==> config.mk <==
export PLATFORM = asap7
export DESIGN_NAME = gate_bist_ctrl
export DESIGN_NICKNAME = d
export VERILOG_FILES = /design/src/rtl/gate_bist_pkg.sv /design/src/rtl/gate_bist_timer.sv /design/src/rtl/gate_bist_ctrl.sv
export SDC_FILE = /design/constraint.sdc
export NUM_CORES = 1
export LEC_CHECK = 0
export ABC_CLOCK_PERIOD_IN_PS = 460
export BUFFER_PORTS_ARGS = -buffer_cell BUFx2_ASAP7_75t_R
export CELL_PAD_IN_SITES_DETAIL_PLACEMENT = 1
export CELL_PAD_IN_SITES_GLOBAL_PLACEMENT = 2
export CORE_MARGIN = 2.5
export CORE_UTILIZATION = 38
export CORNER = TC
export CTS_CLUSTER_DIAMETER = 20
export DETAILED_ROUTE_END_ITERATION = 6
export PLACE_DENSITY_LB_ADDON = 0.2
export SETUP_SLACK_MARGIN = 20.0
export SLEW_MARGIN = 20
export SYNTH_ARGS = -nofsm -noshare
export SYNTH_HDL_FRONTEND = slang
export SYNTH_HIERARCHICAL = 1
export SYNTH_MINIMUM_KEEP_SIZE = 0
export SYNTH_SLANG_ARGS = --single-unit
==> constraint.sdc <==
# times in ps, capacitances in fF
create_clock -name clk -period 460 [get_ports clk]
set_input_delay 23 -clock clk [delete_from_list [all_inputs] [get_ports clk]]
set_output_delay 23 -clock clk [all_outputs]
set_load 3 [all_outputs]
==> src/rtl/gate_bist_pkg.sv <==
// Shared types and sizing constants for the two-input gate BIST controller.
package gate_bist_pkg;

  localparam int unsigned VEC_N    = 4;
  localparam int unsigned IDX_W    = 2;
  localparam int unsigned ERR_W    = 8;
  localparam int unsigned SETTLE_W = 4;
  localparam int unsigned LOOP_W   = 8;

  typedef enum logic [1:0] {
    ST_IDLE   = 2'd0,
    ST_SETTLE = 2'd1,
    ST_CHECK  = 2'd2,
    ST_DONE   = 2'd3
  } state_e;

endpackage

==> src/rtl/gate_bist_timer.sv <==
// Settle down-counter: loaded on entry to SETTLE, expires when it reaches zero.
module gate_bist_timer
  import gate_bist_pkg::*;
(
  input  logic                clk,
  input  logic                rst_n,
  input  logic                load_i,
  input  logic [SETTLE_W-1:0] load_val_i,
  input  logic                count_i,
  output logic                expire_c
);

  logic [SETTLE_W-1:0] cnt_q, cnt_d;

  always_comb begin
    cnt_d = cnt_q;
    if (load_i) begin
      cnt_d = load_val_i;
    end else if (count_i && (cnt_q != '0)) begin
      cnt_d = cnt_q - SETTLE_W'(1);
    end
  end

  always_ff @(posedge clk or negedge rst_n) begin
    if (!rst_n) begin
      cnt_q <= '0;
    end else begin
      cnt_q <= cnt_d;
    end
  end

  assign expire_c = (cnt_q == '0);

endmodule

==> src/rtl/gate_bist_ctrl.sv <==
// Exhaustive truth-table BIST for a two-input gate: drives a/b, waits SETTLE
// cycles per vector, compares against a latched truth table, reports results.
module gate_bist_ctrl
  import gate_bist_pkg::*;
#(
  parameter int unsigned SETTLE = 2,
  parameter int unsigned LOOPS  = 1
) (
  input  logic             clk,
  input  logic             rst_n,
  input  logic             start,
  input  logic             abort,
  input  logic [VEC_N-1:0] truth,
  output logic             gate_a,
  output logic             gate_b,
  input  logic             gate_s,
  output logic             busy,
  output logic             done,
  output logic             pass,
  output logic [VEC_N-1:0] fail_mask,
  output logic [ERR_W-1:0] err_count
);

  state_e              state_q, state_d;
  logic [IDX_W-1:0]    idx_q, idx_d;
  logic [LOOP_W-1:0]   loop_q, loop_d, loop_inc;
  logic [VEC_N-1:0]    truth_q, truth_d;
  logic [VEC_N-1:0]    fail_q, fail_d;
  logic [ERR_W-1:0]    err_q, err_d;
  logic                pass_q, pass_d;
  logic                busy_q, busy_d;
  logic                done_q, done_d;
  logic                gate_a_q, gate_a_d;
  logic                gate_b_q, gate_b_d;
  logic                tmr_load, tmr_count, tmr_expire;
  logic                drive_gate;

  gate_bist_timer u_timer (
    .clk        (clk),
    .rst_n      (rst_n),
    .load_i     (tmr_load),
    .load_val_i (SETTLE_W'(SETTLE - 1)),
    .count_i    (tmr_count),
    .expire_c   (tmr_expire)
  );

  assign loop_inc = loop_q + LOOP_W'(1);

  // Next state and result bookkeeping; abort wins over every other action.
  always_comb begin
    state_d   = state_q;
    idx_d     = idx_q;
    loop_d    = loop_q;
    truth_d   = truth_q;
    fail_d    = fail_q;
    err_d     = err_q;
    pass_d    = pass_q;
    tmr_load  = 1'b0;
    tmr_count = 1'b0;

    case (state_q)
      ST_IDLE: begin
        if (start && !abort) begin
          state_d  = ST_SETTLE;
          truth_d  = truth;
          fail_d   = '0;
          err_d    = '0;
          pass_d   = 1'b0;
          idx_d    = '0;
          loop_d   = '0;
          tmr_load = 1'b1;
        end
      end
      ST_SETTLE: begin
        if (abort) begin
          state_d = ST_IDLE;
          pass_d  = 1'b0;
        end else begin
          tmr_count = 1'b1;
          if (tmr_expire) state_d = ST_CHECK;
        end
      end
      ST_CHECK: begin
        if (abort) begin
          state_d = ST_IDLE;
          pass_d  = 1'b0;
        end else begin
          if (gate_s != truth_q[idx_q]) begin
            fail_d[idx_q] = 1'b1;
            if (err_q != '1) err_d = err_q + ERR_W'(1);
          end
          idx_d    = idx_q + IDX_W'(1);
          state_d  = ST_SETTLE;
          tmr_load = 1'b1;
          if (idx_q == IDX_W'(VEC_N - 1)) begin
            loop_d = loop_inc;
            if (loop_inc == LOOP_W'(LOOPS)) begin
              state_d  = ST_DONE;
              tmr_load = 1'b0;
              pass_d   = (fail_d == '0);
            end
          end
        end
      end
      ST_DONE: begin
        state_d = ST_IDLE;
        if (abort) pass_d = 1'b0;
      end
      default: state_d = ST_IDLE;
    endcase
  end

  // Outputs are registered from the next-state view so they align with the state.
  always_comb begin
    drive_gate = (state_d == ST_SETTLE) || (state_d == ST_CHECK);
    busy_d     = (state_d != ST_IDLE);
    done_d     = (state_d == ST_DONE);
    gate_a_d   = drive_gate & idx_d[0];
    gate_b_d   = drive_gate & idx_d[1];
  end

  always_ff @(posedge clk or negedge rst_n) begin
    if (!rst_n) begin
      state_q  <= ST_IDLE;
      idx_q    <= '0;
      loop_q   <= '0;
      truth_q  <= '0;
      fail_q   <= '0;
      err_q    <= '0;
      pass_q   <= 1'b0;
      busy_q   <= 1'b0;
      done_q   <= 1'b0;
      gate_a_q <= 1'b0;
      gate_b_q <= 1'b0;
    end else begin
      state_q  <= state_d;
      idx_q    <= idx_d;
      loop_q   <= loop_d;
      truth_q  <= truth_d;
      fail_q   <= fail_d;
      err_q    <= err_d;
      pass_q   <= pass_d;
      busy_q   <= busy_d;
      done_q   <= done_d;
      gate_a_q <= gate_a_d;
      gate_b_q <= gate_b_d;
    end
  end

  assign gate_a    = gate_a_q;
  assign gate_b    = gate_b_q;
  assign busy      = busy_q;
  assign done      = done_q;
  assign pass      = pass_q;
  assign fail_mask = fail_q;
  assign err_count = err_q;

endmodule
# [Word level (Yosys, flattened, before mapping)]
# Cells that the tools add are included.
[op_classes] bitwise=3 addsub=4 magnitude_cmp=2 n_mux=43 n_eq_ne=18 n_reduce_logical=18
[ops] operator="8-bit two-way mux" n=6
[ops] operator="8-bit one-hot mux with 2 select lines" n=2
[ops] operator="4-bit two-way mux" n=7
[ops] operator="8-bit by 1-bit adder with 8-bit output (second input constant)" n=2
[ops] operator="2-bit two-way mux" n=8
[ops] operator="1-bit two-way mux" n=13
[ops] operator="2-bit == test (second input constant)" n=5
[ops] operator="2-bit inequality test (second input constant)" n=5
[ops] operator="8-bit by 1-bit == test with 1-bit output (second input constant)" n=1
[ops] operator="4-bit zero test" n=2
[ops] operator="8-bit inequality test (second input constant)" n=1
[ops] operator="2-bit one-hot mux with 4 select lines" n=1
[ops] operator="4-bit one-hot mux with 2 select lines" n=1
[ops] operator="4-bit AND reduction" n=2
[ops] operator="3-bit inequality test (second input constant)" n=2
[ops] operator="2-bit nonzero test" n=3
[ops] operator="5-bit AND reduction" n=1
[ops] operator="2-bit by 1-bit == test with 1-bit output (second input constant)" n=2
[ops] operator="4-bit OR" n=1
[ops] operator="2-bit one-hot mux with 2 select lines" n=1
[ops] operator="4-bit nonzero test" n=1
[ops] operator="4-bit by 1-bit subtractor with 4-bit output (second input constant)" n=1
[ops] operator="1-bit logical AND" n=3
[ops] operator="2-bit by 3-bit less-than comparator with 1-bit output (second input constant)" n=1
[ops] operator="other kinds (15)" n=16
[word_totals] out_inout_bits=17 elab_cells=100 regBits=37 input_bits=9

# [Depth between registers and ports, before layout]
# Gate-level depths: netlist of the first run.
[depth] depth_word=13 ltp_mapped=10 mapped_depth_nobuf=8

# [By module]
# The synthesis of the first run kept the hierarchy.
[modules_own_cells] module="gate_bist_ctrl" area_each_um2=27.629 instances=1 seq_area_each_um2=12.510 cells_each=208
[modules_own_cells] module="gate_bist_timer" area_each_um2=3.732 instances=1 seq_area_each_um2=1.516 cells_each=26

# [Least setup slack after synthesis of the first run]
# No wires, ideal clock.
[synth_path] path_type="reg2reg" from="reg loop_q[0]" to="reg u_timer.cnt_q[0]" setup_ps=8.5 setup_slack_ps=99.5 required_ps=451.5 synth_period_minus_slack_ps=360.5 path_stages_with_launch=10 path_buffers=1 t_arrival_ps=352.0 path_cell_list="DFFASRHQNx1 > OR5x1 > OA211x2 > AO21x1 > OAI21x1 > OR2x2 > BUFx2 > INVx1 > AND3x1 > AO222x2"
[synth_via] elab_chain_cells=7 elab_cells_between_ends=8 cone_classes="1 x add/sub; 1 x eq/ne; 5 x mux; 1 x reduce/logical"
[synth_rtl] element="start, declared" line_no="gate_bist_ctrl.sv:26" rtl="logic [LOOP_W-1:0] loop_q, loop_d, loop_inc;"
[synth_rtl] element="start signal, assigned" line_no="gate_bist_ctrl.sv:138" rtl="loop_q <= loop_d;"
[synth_rtl] element="8-bit by 1-bit adder with 8-bit output (*)" line_no="gate_bist_ctrl.sv:47" rtl="assign loop_inc = loop_q + LOOP_W'(1);"
[synth_rtl] element="8-bit by 1-bit == test with 1-bit output (*)" line_no="gate_bist_ctrl.sv:97" rtl="if (loop_inc == LOOP_W'(LOOPS)) begin"
[synth_rtl] element="1-bit two-way mux (*)" line_no="gate_bist_ctrl.sv:97"
[synth_rtl] element="1-bit two-way mux (*)" line_no="gate_bist_ctrl.sv:95" rtl="if (idx_q == IDX_W'(VEC_N - 1)) begin"
[synth_rtl] element="1-bit two-way mux (*)" line_no="gate_bist_ctrl.sv:84" rtl="if (abort) begin"
[synth_rtl] element="1-bit one-hot mux with 2 select lines (*)" line_no="gate_bist_ctrl.sv:61" rtl="case (state_q)"
[synth_rtl] element="via tmr_load" line_no="gate_bist_ctrl.sv:35" rtl="logic tmr_load, tmr_count, tmr_expire;"
[synth_rtl] element="4-bit two-way mux or 2-bit nonzero test (tied branches)"
[synth_rtl] element="end signal, assigned" line_no="gate_bist_timer.sv:28" rtl="cnt_q <= cnt_d;"
[synth_rtl] element="end, declared" line_no="gate_bist_timer.sv:13" rtl="logic [SETTLE_W-1:0] cnt_q, cnt_d;"
# The timed path passes the listed nets; every way through them passes the cells marked *.
# A chain may end at the register's enable or synchronous reset.

# [Final worst setup path of the first run]
# Ends and elaborated chain as after synthesis.

==> results of run 1 <==
## state kept, by name (all words and copies together), names as in the netlist
name and flops:
fail_mask 4, gate_b 1, loop_q 8, state_q 2, err_count 8, u_timer/cnt_q 4, done 1, truth_q 4
idx_q 2, pass 1, gate_a 1, busy 1
## worst paths after layout
| check | startpoint | to | slack (ps) |
|---|---|---|---|
| worst max-delay path | loop_q[0] | u_timer/cnt_q[0] | 90 |
| worst min-delay path | rst_n | u_timer/cnt_q[2] | 10 |
| worst max register to register | loop_q[0] | u_timer/cnt_q[0] | 90 |
| worst min register to register | err_count[7] | err_count[7] | 68 |
| max in group asynchronous | rst_n | fail_mask[3] | 414 |
| min in group clk | truth[3] | truth_q[3] | 17 |
## cells in the final DEF (no fill, tap or decap), drive strengths merged, types with 8 or more instances in the layout
cell	count
OAI21	9
OR2	10
NOR2	10
TIEHI	38
AO21	27
BUF	41
OA211	8
OA21	11
NAND2	13
AND3	13
DFFASRHQN	37
AND2	16
INV	35
OR3	8
## critical path: cells and delay by family (launching register included)
kind | cells | cell delay [ps]
AOI/OAI and AO/OA | 4 | 131
and+or+nand+nor | 3 | 130
DFF | 1 | 86
buffers and inverters | 1 | 18
## cells by family (layout without fill, tap and decap cells)
kind of cell    count (synthesis)  count (layout)  share of synthesized area, %
other cells                     3              41                         0.418
buf+inv                        43              76                          6.79
compound gates                 67              67                          23.2
flops                          37              37                          44.7
simple gates                   84              84                          24.9
## layer usage
layer	vias to the layer above	global-route usage (%)	part of all wire [%]
M1	896	-	-
M6	0	0	0
M7	-	0	0
M3	84	8.49	49
M5	0	1.16	3.0
M2	1297	8.59	39
M4	19	1.91	8.2
## power groups by stage
| stage | combinational (mW) | clock (mW) | sequential, mW |
|---|---|---|---|
| 2_1_floorplan | 0.0714 | 0 | 0.109 |
| 3_3_place_gp | 0.0780 | 0 | 0.116 |
| 3_5_place_dp | 0.0787 | 0 | 0.116 |
| 4_1_cts | 0.0798 | 0.0644 | 0.114 |
| 5_1_grt | 0.0838 | 0.0674 | 0.116 |
| 6_report | 0.0791 | 0.0630 | 0.114 |
## area by class of cell
class / count / area (sq um)
Fill cell: 547 / 40.3
Multi-Input combinational cell: 151 / 15.1
Sequential cell: 37 / 14.0
Timing Repair Buffer: 33 / 2.42
Tap cell: 64 / 1.87
Tie cell: 41 / 1.79
Inverter: 35 / 1.55
Clock buffer: 8 / 0.846
## per-stage QoR
stage | cells | worst slack, ps | hold WS [ps] | power [mW]
floorplan | 272 | 99.5 | 1.84 | 0.181
global placement | 354 | 98.6 | 47.6 | 0.194
detailed placement | 354 | 97.0 | 48.3 | 0.195
CTS | 369 | 90.9 | 12.4 | 0.258
global route | 369 | 80.3 | 10.9 | 0.267
finish | 369 | 90.4 | 9.80 | 0.256
==> reports/qor.txt, run 1 <==
Synth cell types - 30
Seq/Total Area, Yosys - 44.7%
Slew Limit Fails - 0
Syn Area/Cell - 0.134 sq um
Crit path launch type - flip-flop
Pleak - 26.5 nW
CP max-delay cell - DFFASRHQNx1
M3 WL - 330 um
Worst setup path class - flip-flop to flip-flop
Combinational share of power - 30.9%
Fmax - 2710 MHz
Initial Util - 40.3%
Max clock buf depth - 2
Ys flop type - DFFASRHQNx1
Req. time, crit path - 510 ps
Clock share of power - 24.6%
Psw - 94.6 uW
Synth top area cells - DFFASRHQNx1 45%, AO21x1 7.5%, INVx1 4.7%
Final core utilization - 48.2%
TritonCTS clock tree - built
Gp weighted congestion - 0.544
CTS resizes - 0
Slew Limit Headroom - 47.8%
Final setup viols - 0
Switching Fraction - 37.0%
Worst-skew pair later-pin latency - 53 ps
Fin area - 37.6 sq um
Part of the power in registers - 44.4%
DR vias/cell - 6.22
Width of the die - 14.1 um
Crit path time final - 370 ps
Ratio of cells with drive above 1 in the final layout - 30.2%
Synth Instances - 234
Worst EP arrival - 419 ps
H-Tree Level Count - 2
Vias in the first global route - 2196
M4 Wirelength - 55 um
Power density cells - 6810 mW/mm^2
Layout Skew - 4.79 ps
Area leader, netlist - DFFASRHQNx1
Post-synthesis cell area - 31.4 sq um
Hold buffer count at CTS - 7
Root Buffer - BUFx2
I/O Buffers - 25
Final wirelength - 667 um
Synth top cells by count - 37 x DFFASRHQNx1, 34 x INVx1, 27 x AO21x1, 15 x AND2x2
Fin nets - 313
CP Cell Sequence - OR5x1 -> OA211x2 -> AO21x1 -> OAI21x1 -> OR2x2 -> INVx1 -> AND3x1 -> AO222x2
Crit path max fanout - 7
Internal power - 161 uW
Overflow after GRT - 0
Setup TNS - 0 ps
DR pass1 iterations - 3
Setup bufs post-CTS - 0
First-pass GRT wire length - 1.08 mm
Final period util - 80.4%
VDD IR max - 0.00200 V
DIE AREA - 198 sq um
Core area - 77.9 sq um
Final Hold Viols - 0
Site Rows - 32
Slew @ Worst Pin - 167 ps
TritonCTS Sinks - 37
Antenna Cells - 0
DR iter-0 viols - 75
Yosys warning count - 33
Largest net degree at the start of global routing - 38
TritonCTS Buffers - 5
Status - finished clean
Hold WC Path Type - input pin to asynchronous set/reset pin
Antenna viol nets, final - 0
Clk pin slew, worst setup/hold paths - 35 ps
Number of synthesized register bits - 37
Io pins - 26
Via count - 2296
Count leader, synth - DFFASRHQNx1
Worst reg2reg path depth - 8
Die span in y - 14.1 um
Area grow syn2layout - 19.8%
WL/cell - 1.81 um
Max incr delay on CP - 86 ps
M2 WL - 262 um
Crit end category - flip-flop
Ys async rst share - 100%
MaxCap Viol Count - 0
DRC viols - 0
RSZ-0062 raised after global routing - no
Placed inst area - 36.2 sq um
HPWL after DPL - 510 um
Synth top area share - 44.7%
Total GRT Usage - 4.15%
Note: power is estimated with default switching activity, not from simulation.
==> inputs of run 2 (changes only) <==
ABC_CLOCK_PERIOD_IN_PS = 370   (was 460)
clock period = 370 ps   (was 460 ps; I/O delays follow)
==> run 2 against run 1 <==
Setup slack lost 59 ps. Die area is the same. Power grew 21%. Global-route usage grew 0.12 points. Sequential power grew 20%. Worst hold slack lost 4.6 ps. Wire length grew 1.6%. Final cell count grew 2.2%. Utilization grew 0.82 points. Largest power group unchanged. Sequential share of layout area shrank 0.63 points. Via count grew 1.6%.
==> reports/qor.txt, run 2 (synthesized netlist as in run 1, its figures left out) <==
Fmax - 2950 MHz (+9.2%)
CP max-delay cell - DFFASRHQNx1
Width of the die - 14.1 um (unchanged)
Largest net degree at the start of global routing - 38 (unchanged)
Power Total - 310 uW (+21%)
Fin nets - 322 (+2.9%)
Switching Fraction - 38.1% (+1.1 points)
Part of the power in registers - 44.1% (-0.3 points)
Status - finished clean
Via count - 2332 (+1.6%)
Area grow syn2layout - 21.8%
Crit end category - flip-flop
Hold WC Path Type - input pin to asynchronous set/reset pin
Fin area - 38.2 sq um (+1.7%)
Fillcell total - 571 (+4.4%)
DR pass1 iterations - 2 (-1)
Power density cells - 8120 mW/mm^2 (+19%)
Layout Skew - 4.21 ps (-0.585 ps)
Worst setup path class - flip-flop to flip-flop
Core area - 77.9 sq um (unchanged)
TritonCTS Buffers - 5 (unchanged)
Crit path max fanout - 7 (unchanged)
Worst EP arrival - 388 ps (-32 ps)
HPWL after DPL - 519 um (+1.8%)
Crit path launch type - flip-flop
I/O Buffers - 25 (unchanged)
Vias in the first global route - 2207 (+0.50%)
VDD IR max - 0.00232 V (+16%)
Slew @ Worst Pin - 164 ps (-2.56 ps)
Most frequent cells in the layout - 38 x TIEHIx1, 38 x BUFx2, 37 x DFFASRHQNx1, 34 x INVx1, 27 x AO21x1
Crit path time final - 339 ps (-31.0 ps)
R2R Setup Slk - 31 ps (-59 ps)
Site Rows - 32 (unchanged)
Final core utilization - 49.0% (+0.82 points)
Psw - 118 uW (+25%)
Overflow after GRT - 0 (unchanged)
M2 WL - 283 um (+8.0%)
Slew Limit Headroom - 48.6% (+0.80 points)
Total GRT Usage - 4.26% (+0.12 points)
Final Hold Viols - 0 (unchanged)
Antenna Cells - 0 (unchanged)
DR vias/cell - 6.19 (-0.59%)
H-Tree Level Count - 2 (unchanged)
Pleak - 27.9 nW (+5.4%)
Antenna viol nets, final - 0 (unchanged)
CP Cell Sequence - OR5x1 -> OA211x2 -> AO21x1 -> OAI21x1 -> OR2x6 -> INVx1 -> AND3x1 -> AO222x2
WL/cell - 1.80 um (-0.51%)
Clock share of power - 20.5% (-4.1 points)
Final setup viols - 0 (unchanged)
Buf+Inv Stages, Crit Path - 1 (unchanged)
Root Buffer - BUFx2
RSZ-0062 raised after global routing - no
DIE AREA - 198 sq um (unchanged)
Combinational share of power - 35.5% (+4.6 points)
Placed inst area - 36.7 sq um (+1.4%)
Ratio of cells with drive above 1 in the final layout - 31.9% (+1.8 points)
Max incr delay on CP - 77 ps (-9 ps)
Gp weighted congestion - 0.527 (-3.1%)
Clk pin slew, worst setup/hold paths - 34 ps (about the same)
Req. time, crit path - 419 ps (-91 ps)
DR iter-0 viols - 126 (+68%)
TritonCTS clock tree - built
Crit path max-delay family - compound AO/OA/AOI/OAI gates
Final wirelength - 678 um (+1.6%)
Worst-skew pair later-pin latency - 52 ps (about the same)
Setup TNS - 0 ps (unchanged)
Internal power - 192 uW (+19%)
Final period util - 91.5% (+11 points)
DRC viols - 0 (unchanged)
M3 WL - 324 um (-1.8%)
MaxCap Viol Count - 0 (unchanged)
Die span in y - 14.1 um (unchanged)
M4 Wirelength - 52 um (-5.5%)
First-pass GRT wire length - 1.10 mm (+2.7%)
TritonCTS Sinks - 37 (unchanged)
Io pins - 26 (unchanged)
Max clock buf depth - 2 (unchanged)
Slew Limit Fails - 0 (unchanged)
Initial Util - 40.3% (unchanged)
[run 2: per-stage QoR]
step	setup WS (ps)	hold WS [ps]	instances
after CTS	20.5	8.81	374
after detailed placement	20.3	43.4	360
final	31.4	5.17	377
after global routing	25.3	6.89	377
after global placement	25.0	43.2	360
after floorplan	20.7	-2.66	272
[run 2: final cells by class]
type / instances / area [sq um] / area share, %
clock buffers: 7 / 0.612 / 1.60
inverters: 35 / 1.55 / 4.04
multi-input cells: 151 / 15.2 / 39.7
flip-flops and latches: 37 / 14.0 / 36.7
well taps: 64 / 1.87 / 4.88
tie cells: 41 / 1.79 / 4.69
repair buffers: 42 / 3.21 / 8.39
[run 2: final timing paths]
kind,startpoint,endpoint,cells after the start
worst min-delay path,rst_n,u_timer/cnt_q[3],2
min in group clk,truth[2],truth_q[2],4
worst max-delay path,loop_q[4],u_timer/cnt_q[0],8
worst max register to register,loop_q[4],u_timer/cnt_q[0],8
worst min register to register,err_count[7],err_count[7],1
max in group asynchronous,rst_n,err_count[4],2
[run 2: timing repair]
item                                    in CTS  in global routing
hold endpoints to repair                    41                  0
setup buffers                                0                  3
endpoints found under the setup margin       1                  1
gates resized for setup                      0                  1
pin swaps                                    1                  1
hold buffers                                 7                  0
[run 2: metal layers]
metal | part of all wire (%) | track usage, % | up-vias
M1 | - | - | 913
M2 | 42 | 9.67 | 1326
M3 | 48 | 8.11 | 78
M4 | 7.7 | 1.99 | 15
M5 | 2.7 | 1.04 | 0
M6 | 0 | 0 | 0
M7 | 0 | 0 | -
[run 2: power by group through the flow]
stage	logic (mW)	registers [mW]	clock network (mW)
6_report	0.110	0.137	0.0636
5_1_grt	0.116	0.139	0.0673
4_1_cts	0.110	0.137	0.0644
3_5_place_dp	0.108	0.140	0
3_3_place_gp	0.108	0.139	0
2_1_floorplan	0.0889	0.136	0
==> inputs of run 3 (changes only) <==
ABC_CLOCK_PERIOD_IN_PS = 390   (was 370)
SETUP_SLACK_MARGIN = unset   (was 20.0)
clock period = 390 ps   (was 370 ps; I/O delays follow)
==> run 3 against run 2 <==
Clock-buffer cell count grew 1. Power shrank 1.9%. Sequential cell count is the same. Final cell count shrank 1.3%. Global-route usage is essentially flat. Register-to-register slack lost 9 ps. Combinational power shrank 11%. Wire length shrank 1.0%. Sequential share of layout area grew 0.37 points. Clock power grew 17%.
==> reports/qor.txt, run 3 (synthesized netlist as in run 1, its figures left out) <==
Width of the die - 14.1 um (unchanged)
Layout Skew - 5.66 ps (+1.45 ps)
Via count - 2291 (-1.8%)
HPWL after DPL - 508 um (-2.2%)
RSZ-0062 raised after global routing - no
M3 WL - 324 um (unchanged)
Clk pin slew, worst setup/hold paths - 37 ps (+3 ps)
DR pass1 iterations - 4 (+2)
Crit path max-delay family - compound AO/OA/AOI/OAI gates
Ratio of cells with drive above 1 in the final layout - 30.8% (-1.1 points)
Antenna Cells - 0 (unchanged)
Root Buffer - BUFx2
Fmax - 2720 MHz (-7.9%)
Post-Place Setup Slack - 32.6 ps (+12.3 ps)
Site Rows - 32 (unchanged)
Vias in the first global route - 2216 (+0.41%)
Buf+Inv Stages, Crit Path - 1 (unchanged)
TritonCTS Buffers - 5 (unchanged)
Slew Limit Fails - 0 (unchanged)
Pleak - 26.9 nW (-3.4%)
Crit end category - flip-flop
Largest net degree at the start of global routing - 38 (unchanged)
DRC viols - 0 (unchanged)
TritonCTS clock tree - built
Worst flop-to-flop path startpoint - loop_q[2]
Setup slack after layout - 22.4 ps (-9.01 ps)
H-Tree Level Count - 2 (unchanged)
CTS resizes - 0 (unchanged)
Antenna viol nets, final - 0 (unchanged)
Crit path time final - 368 ps (+29.0 ps)
WL/cell - 1.80 um (+0.30%)
Worst-skew pair later-pin latency - 54 ps (+2 ps)
DR vias/cell - 6.16 (-0.44%)
Max clock buf depth - 2 (unchanged)
Crit path launch type - flip-flop
Slew Limit Headroom - 46.0% (-2.6 points)
Max layer used - M5
Initial Util - 40.3% (unchanged)
Worst EP arrival - 416 ps (+28 ps)
Final wirelength - 671 um (-1.0%)
Setup TNS - 0 ps (unchanged)
Slew @ Worst Pin - 173 ps (+8.18 ps)
TritonCTS Sinks - 37 (unchanged)
Worst Setup SP - loop_q[2]
CP Cell Sequence - OR5x1 -> OA211x2 -> AO21x1 -> OAI21x1 -> OR2x2 -> INVx1 -> AND3x1 -> AO222x2
Hold WC Path Type - input pin to asynchronous set/reset pin
DR iter-0 viols - 67 (-47%)
I/O Buffers - 25 (unchanged)
Die span in y - 14.1 um (unchanged)
Worst setup path class - flip-flop to flip-flop
Core area - 77.9 sq um (unchanged)
Req. time, crit path - 438 ps (+19 ps)
Final setup viols - 0 (unchanged)
CP max-delay cell - DFFASRHQNx1
Status - finished clean
Final Hold Viols - 0 (unchanged)
Total GRT Usage - 4.28% (+0.017 points)
M4 Wirelength - 51 um (-1.9%)
Io pins - 26 (unchanged)
First-pass GRT wire length - 1.11 mm (+0.45%)
Area grow syn2layout - 20.6%
Overflow after GRT - 0 (unchanged)
DIE AREA - 198 sq um (unchanged)
MaxCap Viol Count - 0 (unchanged)
Fin nets - 316 (-1.9%)
Max incr delay on CP - 81 ps (+3 ps)
M2 WL - 274 um (-3.2%)
Gp weighted congestion - 0.532 (+0.85%)
Crit path max fanout - 7 (unchanged)
Most frequent cells in the layout - 38 x TIEHIx1, 38 x BUFx2, 37 x DFFASRHQNx1, 34 x INVx1, 27 x AO21x1
Power density cells - 8050 mW/mm^2 (-0.94%)
VDD IR max - 0.00226 V (-2.5%)
Final period util - 94.3% (+2.7 points)
run 3: cell types whose count changed in the layout (fill, tap and decap cells not counted):
cell	before	now
BUFx3	10	4
BUFx10	0	2
BUFx8	1	0
OR2x2	9	10
OR2x6	1	0
run 3: metrics by stage:
stage | utilization (%) | power, mW | cells | instance area, sq um | hold WS, ps
after detailed placement | 46.8 | 0.232 | 357 | 36.5 | 44.5
after global routing | 48.6 | 0.317 | 372 | 37.8 | 10.2
final | 48.6 | 0.304 | 372 | 37.8 | 5.78
after floorplan | - | 0.213 | 272 | 33.0 | -1.66
after global placement | 46.8 | 0.231 | 357 | 36.5 | 44.3
after CTS | 48.6 | 0.307 | 372 | 37.8 | 9.22
run 3: power by group:
part           internal [mW]  switching [mW]
Combinational         0.0492          0.0491
Clock                 0.0369          0.0377
Sequential             0.106          0.0255
run 3: worst reg2reg max path, stage by stage (launching register included):
cell         delay (ps)
DFFASRHQNx1          81
OR5x1                74
OA211x2              44
AO21x1               27
OAI21x1              20
OR2x2                37
INVx1                19
AND3x1               20
AO222x2              41
run 3: layout make-up:
cell class | count | area, sq um
clock buffer | 8 | 0.846
fill | 568 | 40.1
inverter | 35 | 1.55
multi-input combinational | 151 | 15.1
sequential | 37 | 14.0
tap | 64 | 1.87
tie | 41 | 1.79
timing repair buffer | 36 | 2.68
run 3: worst paths after layout:
kind                                          to  slack [ps]  cells past startpoint
max in group asynchronous           err_count[4]         344                      2
worst min register to register      err_count[7]          67                      1
worst max register to register  u_timer/cnt_q[0]          22                      8
worst max-delay path            u_timer/cnt_q[0]          22                      8
min in group clk                      truth_q[2]          14                      4
worst min-delay path            u_timer/cnt_q[3]           6                      2
run 3: per-layer routing:
layer  up-vias  GRT usage [%]
M1         902              -
M2        1287           9.29
M3          83           8.41
M4          19           1.95
M5           0           1.21
M6           0              0
M7           -              0
run 3: repair_timing:
item | 4_1_cts | 5_1_grt
setup buffers | 0 | 0
endpoints found under the hold margin | 41 | 0
hold buffers | 7 | 0
endpoints found under the setup margin | 0 | 0
